`config.mk`:
```
export PLATFORM = asap7
export DESIGN_NAME = uart_tx_flat
export DESIGN_NICKNAME = d
export VERILOG_FILES = /design/src/rtl/uart_tx_if.sv /design/src/rtl/uart_tx.sv /design/src/flat_wrapper.sv
export SDC_FILE = /design/constraint.sdc
export NUM_CORES = 1
export LEC_CHECK = 0
export ABC_CLOCK_PERIOD_IN_PS = 440
export BUFFER_PORTS_ARGS = -buffer_cell BUFx2_ASAP7_75t_R
export CAP_MARGIN = 15
export CORE_MARGIN = 1.2
export CORE_UTILIZATION = 50
export CORNER = WC
export DETAILED_ROUTE_END_ITERATION = 8
export PLACE_DENSITY = 0.82
export SYNTH_ARGS = -nofsm -noshare
export SYNTH_HDL_FRONTEND = slang
export SYNTH_SLANG_ARGS = --single-unit
```
`constraint.sdc`:
```
# times in ps, capacitances in fF
create_clock -name clk -period 440 [get_ports clk]
set_clock_uncertainty 20 [all_clocks]
set_input_delay 88 -clock clk [delete_from_list [all_inputs] [get_ports clk]]
set_output_delay 88 -clock clk [all_outputs]
set_load 2 [all_outputs]
```
`src/rtl/uart_tx_if.sv`:
```
// AXI-stream byte channel feeding the UART transmitter.
// The producer drives tdata/tvalid and the transmitter answers with tready.
interface uart_tx_if;
  logic [7:0] tdata;
  logic       tvalid;
  logic       tready;

  modport master (output tdata, output tvalid, input tready);
  modport slave  (input tdata, input tvalid, output tready);
endinterface

```
`src/rtl/uart_tx.sv`:
```
// 8N1 UART transmitter: an AXI-stream byte is taken into a one-entry holding
// register and shifted out LSB-first on tx, back-to-back when the next byte is already held.
module uart_tx #(
  parameter int CLK_FREQ  = 100000000,
  parameter int BAUD      = 115200,
  parameter int STOP_BITS = 1
) (
  input  logic     clk,
  input  logic     rst,
  uart_tx_if.slave s_axis_din,
  output logic     tx,
  output logic     busy
);

  localparam int CLKS_PER_BIT = CLK_FREQ / BAUD;
  localparam int CNT_W        = (CLKS_PER_BIT > 1) ? $clog2(CLKS_PER_BIT) : 1;
  localparam logic [CNT_W-1:0] CNT_LAST  = CNT_W'(CLKS_PER_BIT - 1);
  localparam logic [2:0]       STOP_LAST = 3'(STOP_BITS - 1);

  localparam logic [1:0] S_IDLE  = 2'd0;
  localparam logic [1:0] S_START = 2'd1;
  localparam logic [1:0] S_DATA  = 2'd2;
  localparam logic [1:0] S_STOP  = 2'd3;

  generate
    if (CLKS_PER_BIT < 2) begin : g_bad_rate
      $error("uart_tx: CLK_FREQ/BAUD must be at least 2");
    end
    if ((STOP_BITS != 1) && (STOP_BITS != 2)) begin : g_bad_stop
      $error("uart_tx: STOP_BITS must be 1 or 2");
    end
  endgenerate

  logic [1:0]       state_q, state_d;
  logic [CNT_W-1:0] cnt_q, cnt_d;
  logic [2:0]       bit_q, bit_d;
  logic [7:0]       shift_q, shift_d;
  logic [7:0]       hold_q, hold_d;
  logic             hold_valid_q, hold_valid_d;
  logic             tx_q, tx_d;
  logic             busy_q, busy_d;
  logic             tready_s;
  logic             handshake_s;
  logic             last_tick_s;
  logic             load_s;

  // Next-state logic for the frame sequencer, holding register and registered line outputs.
  always_comb begin
    tready_s    = !hold_valid_q && !rst;
    handshake_s = s_axis_din.tvalid && tready_s;
    last_tick_s = (cnt_q == CNT_LAST);
    state_d     = state_q;
    cnt_d       = cnt_q;
    bit_d       = bit_q;
    shift_d     = shift_q;
    load_s      = 1'b0;

    case (state_q)
      S_IDLE: begin
        cnt_d = {CNT_W{1'b0}};
        bit_d = 3'd0;
        if (hold_valid_q) begin
          load_s  = 1'b1;
          shift_d = hold_q;
          state_d = S_START;
        end else begin
          state_d = S_IDLE;
        end
      end
      S_START: begin
        if (last_tick_s) begin
          cnt_d   = {CNT_W{1'b0}};
          bit_d   = 3'd0;
          state_d = S_DATA;
        end else begin
          cnt_d = cnt_q + CNT_W'(1);
        end
      end
      S_DATA: begin
        if (last_tick_s) begin
          cnt_d   = {CNT_W{1'b0}};
          shift_d = {1'b0, shift_q[7:1]};
          if (bit_q == 3'd7) begin
            bit_d   = 3'd0;
            state_d = S_STOP;
          end else begin
            bit_d = bit_q + 3'd1;
          end
        end else begin
          cnt_d = cnt_q + CNT_W'(1);
        end
      end
      S_STOP: begin
        if (last_tick_s) begin
          cnt_d = {CNT_W{1'b0}};
          if (bit_q == STOP_LAST) begin
            bit_d = 3'd0;
            // A held byte goes straight into its start bit with no idle cycle.
            if (hold_valid_q) begin
              load_s  = 1'b1;
              shift_d = hold_q;
              state_d = S_START;
            end else begin
              state_d = S_IDLE;
            end
          end else begin
            bit_d = bit_q + 3'd1;
          end
        end else begin
          cnt_d = cnt_q + CNT_W'(1);
        end
      end
      default: begin
        state_d = S_IDLE;
        cnt_d   = {CNT_W{1'b0}};
        bit_d   = 3'd0;
      end
    endcase

    // Capture and consume can never coincide: capture needs the hold empty, consume needs it full.
    hold_d       = handshake_s ? s_axis_din.tdata : hold_q;
    hold_valid_d = hold_valid_q ? !load_s : handshake_s;

    case (state_d)
      S_IDLE:  tx_d = 1'b1;
      S_START: tx_d = 1'b0;
      S_DATA:  tx_d = shift_d[0];
      S_STOP:  tx_d = 1'b1;
      default: tx_d = 1'b1;
    endcase
    busy_d = (state_d != S_IDLE) || hold_valid_d;
  end

  // State registers with synchronous reset; reset drops any frame in flight and the held byte.
  always_ff @(posedge clk) begin
    if (rst) begin
      state_q      <= S_IDLE;
      cnt_q        <= {CNT_W{1'b0}};
      bit_q        <= 3'd0;
      shift_q      <= 8'd0;
      hold_q       <= 8'd0;
      hold_valid_q <= 1'b0;
      tx_q         <= 1'b1;
      busy_q       <= 1'b0;
    end else begin
      state_q      <= state_d;
      cnt_q        <= cnt_d;
      bit_q        <= bit_d;
      shift_q      <= shift_d;
      hold_q       <= hold_d;
      hold_valid_q <= hold_valid_d;
      tx_q         <= tx_d;
      busy_q       <= busy_d;
    end
  end

  assign s_axis_din.tready = tready_s;
  assign tx                = tx_q;
  assign busy              = busy_q;

endmodule

```
`src/flat_wrapper.sv`:
```
// flat-port wrapper written by rule: the top's interface ports become plain ports
module uart_tx_flat 
#(
  parameter int CLK_FREQ  = 100000000,
  parameter int BAUD      = 115200,
  parameter int STOP_BITS = 1
)
  (clk, rst, tx, busy, s_axis_din_tdata, s_axis_din_tvalid, s_axis_din_tready);
  uart_tx_if s_axis_din_i ();
  input  logic clk;
  input  logic rst;
  output logic tx;
  output logic busy;
  input wire logic [$bits(s_axis_din_i.tdata)-1:0] s_axis_din_tdata;
  input wire logic [$bits(s_axis_din_i.tvalid)-1:0] s_axis_din_tvalid;
  output wire logic [$bits(s_axis_din_i.tready)-1:0] s_axis_din_tready;
  assign s_axis_din_i.tdata = s_axis_din_tdata;
  assign s_axis_din_i.tvalid = s_axis_din_tvalid;
  assign s_axis_din_tready = s_axis_din_i.tready;
  uart_tx #(.CLK_FREQ(CLK_FREQ), .BAUD(BAUD), .STOP_BITS(STOP_BITS)) u_core (.clk(clk), .rst(rst), .s_axis_din(s_axis_din_i), .tx(tx), .busy(busy));
endmodule
```
======== Yosys cells after proc, flatten, opt, wreduce, memory -nomap -nowiden ========
Index checks and enable logic that the tools add are counted.
cells by class
  multiplexer cells ....................... 26
  reductions and logical operators ........ 15
  eq/ne operators ......................... 12
  add/sub/neg operators ................... 2
operator list
  kind                                                                      count
  8-bit two-way mux                                                         4
  8-bit case mux with 3 select lines                                        1
  10-bit case mux with 2 select lines                                       1
  3-bit two-way mux                                                         5
  3-bit case mux with 4 select lines                                        1
  10-bit by 1-bit adder with 10-bit output (second input constant)          1
  10-bit equality test (second input constant)                              1
  10-bit two-way mux                                                        1
  2-bit two-way mux                                                         5
  2-bit equality test (second input constant)                               4
  2-bit by 1-bit inequality test with 1-bit output (second input constant)  4
  2-bit case mux with 4 select lines                                        1
  1-bit two-way mux                                                         5
  2-bit by 1-bit equality test with 1-bit output (second input constant)    2
  2-bit zero test                                                           2
  4-bit AND reduction                                                       1
  3-bit by 1-bit adder with 3-bit output (second input constant)            1
  3-bit equality test (second input constant)                               1
  1-bit zero test                                                           3
  3-bit zero test                                                           1
  1-bit case mux with 3 select lines                                        1
  3-bit AND reduction                                                       1
  3-bit nonzero test                                                        1
  3-bit OR reduction                                                        1
  5 further kinds                                                           6
word-level totals
  logic and storage cells ................. 64
  input bits .............................. 11
  register bits after elaboration ......... 34

======== Longest topological paths before layout ========
Gate-level depths: netlist (run 1).
  word-level depth ........................ 7
  gate-level depth with buffers ........... 8

======== Worst setup path after synthesis (run 1) ========
No wires, ideal clock.
  kind .................................... reg2reg
  start point ............................. register u_core.cnt_q[0]
  end point ............................... register u_core.tx_q, in the netlist u_core.tx
  setup slack ............................. -30.9 ps
  clock period less this slack ............ 470.9 ps
  arrival time ............................ 441.1 ps
  buffers on the path ..................... 1
  stages on the path, launching flop included .. 8
  cells stage by stage .................... DFFHQNx1 OR4x1 OR3x1 OR4x1 BUFx6f OA22x2 OR3x1 OA31x2
on the way
  cells in the longest elaborated chain, start to end .. 6
  elaborated cells on any way between the ends .. 14
ends and longest elaborated chain
  what                                                    RTL line                                     text
  start, declared                                         uart_tx.sv:35                                logic [CNT_W-1:0] cnt_q, cnt_d;
  start signal, assigned                                  uart_tx.sv:138                               cnt_q <= {CNT_W{1'b0}};
  start signal, assigned                                  uart_tx.sv:147                               cnt_q <= cnt_d;
  10-bit equality test (*)                                uart_tx.sv:51                                last_tick_s = (cnt_q == CNT_LAST);
  2-bit two-way mux (on tied branches)                    uart_tx.sv:94, uart_tx.sv:71, uart_tx.sv:80
  2-bit case mux with 4 select lines                      uart_tx.sv:58                                case (state_q)
  2-bit equality test or 2-bit zero test (tied branches)  uart_tx.sv:124                               case (state_d)
  2-bit OR reduction (no line)                            n/a
  1-bit case mux with 3 select lines (*)                  uart_tx.sv:124
  end signal, assigned                                    uart_tx.sv:152                               tx_q <= tx_d;
  end, declared                                           uart_tx.sv:40                                logic tx_q, tx_d;
Mark *: on every way between the ends. The rest lies on a longest branch, timed or not. The select of a mux whose other input is x is not followed.
A chain may end at the register's enable or synchronous reset.

======== Final worst setup path (run 1) ========
  start point ............................. register u_core.cnt_q[1]
  end point ............................... register u_core.tx_q, in the netlist u_core.tx
The elaborated chain is that of the path after synthesis.

==> results of run 1 <==
==> cell usage after synthesis (all sizes together) (3+ instances only) <==
library cell / n
AND2: 7
AND3: 11
AND4: 3
AO21: 10
AO32: 6
AOI221: 6
BUF: 16
DFFHQN: 34
INV: 16
NAND2: 20
NOR2: 3
OA21: 4
OA211: 9
OAI21: 4
OAI22: 3
OR2: 8
OR3: 11
OR4: 4
==> cell families after synthesis <==
group | Yosys count | synth area share
xor gates and xnor gates | 2 | 0.0129
AOI/OAI and AO/OA | 49 | 0.254
DFF | 34 | 0.397
buffers and inverters | 32 | 0.0807
and+or+nand+nor | 69 | 0.255
==> routing by layer <==
layer	wire length, um	part of all wire
M2	175	0.42
M3	199	0.48
M4	28	0.067
M5	12	0.029
M6	0	0
M7	0	0
==> flip-flops by register name (all words and copies together), names as in the netlist <==
name                 count
u_core.cnt_q            10
u_core.hold_q            8
u_core.shift_q           8
u_core.bit_q             3
u_core.state_q           2
u_core.busy              1
u_core.hold_valid_q      1
u_core.tx                1
==> repair_timing <==
item / 4_1_cts / 5_1_grt
pin swaps: 3 / 7
resized for setup: 1 / 0
setup buffers: 0 / 3
setup endpoints to repair: 6 / 8
==> power groups by stage <==
stage          clock network, uW  registers, uW  logic [uW]
2_1_floorplan                  0           81.4        18.1
3_3_place_gp                   0           81.6        20.6
3_5_place_dp                   0           81.7        20.8
4_1_cts                     36.9           78.7        20.9
5_1_grt                     39.3           78.9        22.0
6_report                    36.5           78.7        20.9
==> area by class of cell <==
type	instances	area, um2
Fill cell	250	18.6
Multi-Input combinational cell	120	13.1
Sequential cell	34	9.91
Timing Repair Buffer	42	3.08
Tap cell	50	1.46
Inverter	16	0.700
Clock buffer	6	0.481
Clock inverter	1	0.0729
==> per-stage QoR <==
step / std cells / cell area, um2 / hold slack (ps) / utilization / TNS (ps)
4_1_cts: 266 / 28.6 / 26.4 / 0.603 / 0
3_5_place_dp: 259 / 28.0 / 72.5 / 0.591 / 0
2_1_floorplan: 186 / 25.0 / 67.9 / - / -56.5
6_report: 269 / 28.8 / 28.1 / 0.607 / 0
3_3_place_gp: 259 / 28.0 / 72.9 / 0.591 / 0
5_1_grt: 269 / 28.8 / 22.2 / 0.607 / -59.8
==> worst reg2reg max path: cells and delay by family (launching register included) <==
family | cells | stage delay (ps)
flip-flops | 1 | 94
AO/OA/AOI/OAI | 2 | 87
AND/OR/NAND/NOR | 4 | 237
==> placed cells by master, fill, tap and decap left out, drive strengths merged <==
cell    instances
AND2            7
AND3           11
AND4            3
AO21           10
AO221           2
AO32            6
AOI21           1
AOI211          1
AOI221          6
BUF            48
DFFHQN         34
INV            17
NAND2          20
NAND3           1
NOR2            3
NOR3            1
OA21            4
OA211           9
OA22            1
OA31            2
OAI21           4
OAI22           3
OR2             8
OR3            11
OR4             4
XNOR2           2
==> worst min-delay path by stage <==
stage | from | to | cells after the start
final | s_axis_din_tvalid | u_core.hold_valid_q | 2
after global routing | s_axis_din_tvalid | u_core.hold_valid_q | 2
after CTS | s_axis_din_tvalid | u_core.hold_valid_q | 2
after detailed placement | u_core.shift_q[4] | u_core.shift_q[4] | 1
after global placement | u_core.shift_q[4] | u_core.shift_q[4] | 1
after floorplan | u_core.shift_q[2] | u_core.shift_q[2] | 1
==> flow_metrics.tcl, run 1 <==
set metrics [dict create \
    grt-ovfl-total 0 \
    grt_pass1_wl_um 697 \
    r2r_slack_ps 2 \
    synthArstFlopShare 0 \
    grt_busiest_layer "M2" \
    hpwl_um 319 \
    nets 230 \
    yosysUniqueCellTypes 30 \
    path_cells "OR4x1, OR3x1, OR4x1, OA22x2, OR3x1, OA31x2" \
    rows 25 \
    die_h_um 9.46 \
    reg2reg_depth 6 \
    holdCritPathClass "in2reg" \
    end_kind "register" \
    slew_violations 0 \
    syn_inst 186 \
    switchingPower_uw 35.8 \
    internal_power_uw 99.9 \
    p_total_uw 136 \
    setup.worst_path.end "u_core.tx" \
    start_util 0.526 \
    setup_ws_ps 1.60 \
    setup.worst_path.start "u_core.cnt_q[1]" \
    grt_util_m2 0.140 \
    final_antenna_net_count 0 \
    pre_cts_ws_ps 6.39 \
    cts_buffer_depth 2 \
    firstDrtPassIters 4 \
    io_buffers 13 \
    fp.dieArea_um2 89.5 \
    cp.depth 6 \
    worst_pin_slew_ps 107 \
    p_leak_uw 0.332 \
    ctsHoldBuffers 0 \
    criticalPathCategory "reg2reg" \
    gp_congestion 0.500 \
    worstPathArrival_ps 493 \
    hold_viol 0 \
    period_minus_slack_ps 438 \
    clock-sinks 34 \
    ios 14 \
    routed_wl_um 415 \
    drive_gt1_frac 0.388 \
    wl_per_cell_um 1.54 \
    p_sw_frac 0.263 \
    clkTransAtPathRegs_ps 48 \
    grt_pass1_vias 1641 \
    cts_root_buf "BUFx2" \
    h-tree-depth 2 \
    synth_ff_type "DFFHQNx1" \
    synth-seq-cells 34 \
    power_density_mw_per_mm2 4730 \
    use_m3 0.112 \
    max_cap_violations 0 \
    die_x_um 9.46 \
    power_frac_seq 0.578 \
    crit_family "simple AND/OR/NAND/NOR gates" \
    vias 1737 \
    synthesis.area_um2 24.9 \
    cts_buffers 5 \
    n_antenna_cell 0 \
    synth.yosys.warnings 1 \
    clock_latency_ps 77 \
    gr-usage-all-layers 0.0602 \
    r2r_end "u_core.tx" \
    core_um2 47.4 \
    outcome "completed" \
    rsz0062_at_grt "yes" \
    synth_nets 197 \
    crit_fanout 3 \
    drt_iter0_drc 52 \
    ys_seq_area_frac 0.397 \
    crit_buf_inv 0 \
    relSlewSlack 0.664 \
    cp-start-kind "register" \
    syn_to_final_growth_pct 15.4 \
    netlist.top_cell.by_area "DFFHQNx1" \
    combPwrFrac 0.154 \
    vias_per_cell 6.46 \
    synthTopCellsByArea "DFFHQNx1 (40%), NAND2x1 (7.0%), AOI221x1 (4.9%)" \
    grt_max_degree 17 \
    synth_top_area_share 0.397 \
    period_share 0.996 \
    clock_power_share 0.268 \
    synth_area_per_cell_um2 0.134 \
    slowest_stage "DFFHQNx1" \
    cp.required_ps 495 \
    drc_errors 0 \
    peakVddDrop_v 0.00141 \
    setup_viol 0 \
    grtUsagem4 0.0175 \
    cts_tree "done" \
    max_freq_ghz 2.28 \
    cpPeakStageDelay_ps 94 \
    r2r-start "u_core.cnt_q[1]" \
]
(Power assumes the default switching activity.)
==> run 2: changes to the inputs <==
==> constraint.sdc (replaced) <==
# times in ps, capacitances in fF
create_clock -name clk -period 440 [get_ports clk]
set_clock_uncertainty 20 [all_clocks]
set_input_delay 22 -clock clk [delete_from_list [all_inputs] [get_ports clk]]
set_output_delay 22 -clock clk [all_outputs]
set_load 2 [all_outputs]
==> run 2 against run 1 <==
Effect of this change:
- the run now ends with negative setup slack unresolved
- routed wire length grew 0.96%
- worst setup slack lost 3.4 ps
- register-to-register slack worse by 3 ps
- combinational power is 11% higher
- first-iteration DRC count fell by 40%
- count of clock-buffer cells in the layout up 2
- clock power up 23%
- maximum frequency shrank 0.78%
- largest cell class unchanged
- largest power group unchanged
- highest routed layer unchanged
==> flow_metrics.tcl, run 2 (same netlist as run 1, synthesis figures left out) <==
set metrics [dict create \
    outcome "complete, but fails checks" \
    violations "negative setup slack" \
    fp.dieArea_um2 89.5 \
    layout_commonest_cell "BUFx2" \
    h-tree-depth 2 \
    wl_per_cell_um 1.44 \
    routed_wl_um 419 \
    crit_fanout 7 \
    firstDrtPassIters 3 \
    highest_layer "M5" \
    clock-sinks 34 \
    relSlewSlack 0.665 \
    wl_m3_um 205 \
    core_um2 47.4 \
    rows 25 \
    final_cell_mix "BUFx2 (67), DFFHQNx1 (34), NAND2x1 (19)" \
    rsz0062_at_grt "yes" \
    n_antenna_cell 0 \
    hpwl_um 298 \
    die_h_um 9.46 \
    final_core_util 0.644 \
    cts_tree "done" \
    cts_buffers 5 \
    hold_viol 0 \
    end_kind "register" \
    holdCritPathClass "in2reg" \
    reg.largest.list "u_core.cnt_q: 10 flops, u_core.hold_q: 8 flops, u_core.shift_q: 8 flops" \
    worst_pin_slew_ps 107 \
    ios 14 \
    period_share 1.00 \
    power_density_mw_per_mm2 4810 \
    drt_iter0_drc 31 \
    period_minus_slack_ps 442 \
    syn_to_final_growth_pct 22.4 \
    drc_errors 0 \
    start_util 0.526 \
    nFillCells 254 \
    clkTransAtPathRegs_ps 52 \
    largest_reg_flops 10 \
    criticalPathCategory "reg2reg" \
    slew_violations 0 \
    grt_max_degree 17 \
    peakVddDrop_v 0.00118 \
    setup_viol 3 \
    worstPathArrival_ps 472 \
    gr-usage-all-layers 0.0586 \
    grt-ovfl-total 0 \
    cp.required_ps 470 \
    vias 1842 \
    final_antenna_net_count 0 \
    setup_ws_ps -1.85 \
    max_freq_ghz 2.26 \
    io_buffers 13 \
    gp_congestion 0.484 \
    grt_pass1_wl_um 686 \
    dr_wl_m4_um 28 \
    fin_setup_tns_ps -2.27 \
    die_x_um 9.46 \
    cts_root_buf "BUFx2" \
    cp-start-kind "register" \
    max_cap_violations 0 \
    drive_gt1_frac 0.444 \
    m2_length_um 171 \
    grt_pass1_vias 1639 \
    regMostFlops "u_core.cnt_q" \
    clock_latency_ps 77 \
    p_leak_uw 0.357 \
    vias_per_cell 6.33 \
    nets 251 \
    cts_buffer_depth 2 \
]
==> run 2: cell count changes in the layout (fill, tap and decap cells not counted), sizes merged <==
cell | previous run | this run
BUF | 48 | 71
INV | 17 | 16
==> run 2: repair_timing <==
action                     CTS  global route
setup endpoints to repair    8            10
gates resized for setup      1             0
hold buffers                20             0
pin swaps                    1             4
setup buffers                2             4
hold endpoints to repair    15             0
==> run 2: worst paths after layout <==
kind / startpoint / end / slack, ps / cells after the start
setup / recovery: u_core.cnt_q[1] / u_core.shift_q[2] / -2 / 6
hold / removal: rst / u_core.bit_q[0] / 5 / 4
hold reg to reg: u_core.shift_q[5] / u_core.shift_q[5] / 74 / 1
setup reg to reg: u_core.cnt_q[1] / u_core.shift_q[2] / -2 / 6
==> run 2: final cells by class <==
class,count,area [um2],share of cell area
Multi-Input combinational cell,120,13.1,0.428
Inverter,16,0.700,0.0229
Clock buffer,8,0.758,0.0248
Tap cell,50,1.46,0.0478
Timing Repair Buffer,63,4.62,0.151
Sequential cell,34,9.91,0.325
==> run 2: critical path: stages (launching register included) <==
cell and delay, ps:
DFFHQNx1 100, OR4x1 64, OR3x1 51, OR4x1 74, BUFx3 44, OR2x2 38, AOI221x1 22
==> run 2: per-stage QoR <==
step           cell area, um2  total power (uW)  setup slack, ps  hold WS, ps  cells
2_1_floorplan            25.0              99.5            -30.5         17.9    186
3_3_place_gp             27.8               102            -4.17         52.8    257
3_5_place_dp             27.8               102            -5.95         53.3    257
4_1_cts                  30.2               147           0.0601         5.91    287
5_1_grt                  30.5               151            -10.2         4.84    291
6_report                 30.5               147            -1.85         5.01    291
==> run 2: power breakdown <==
group / internal (uW) / switching, uW
registers: 76.1 / 2.41
logic: 12.5 / 10.5
clock network: 21.4 / 23.4
total: 110 / 36.4
==> run 2: per-layer routing <==
layer / global-route usage / vias to the layer above
M7: 0 / -
M6: 0 / 0
M5: 0.0215 / 0
M4: 0.0198 / 12
M3: 0.114 / 73
M2: 0.130 / 993
M1: - / 764
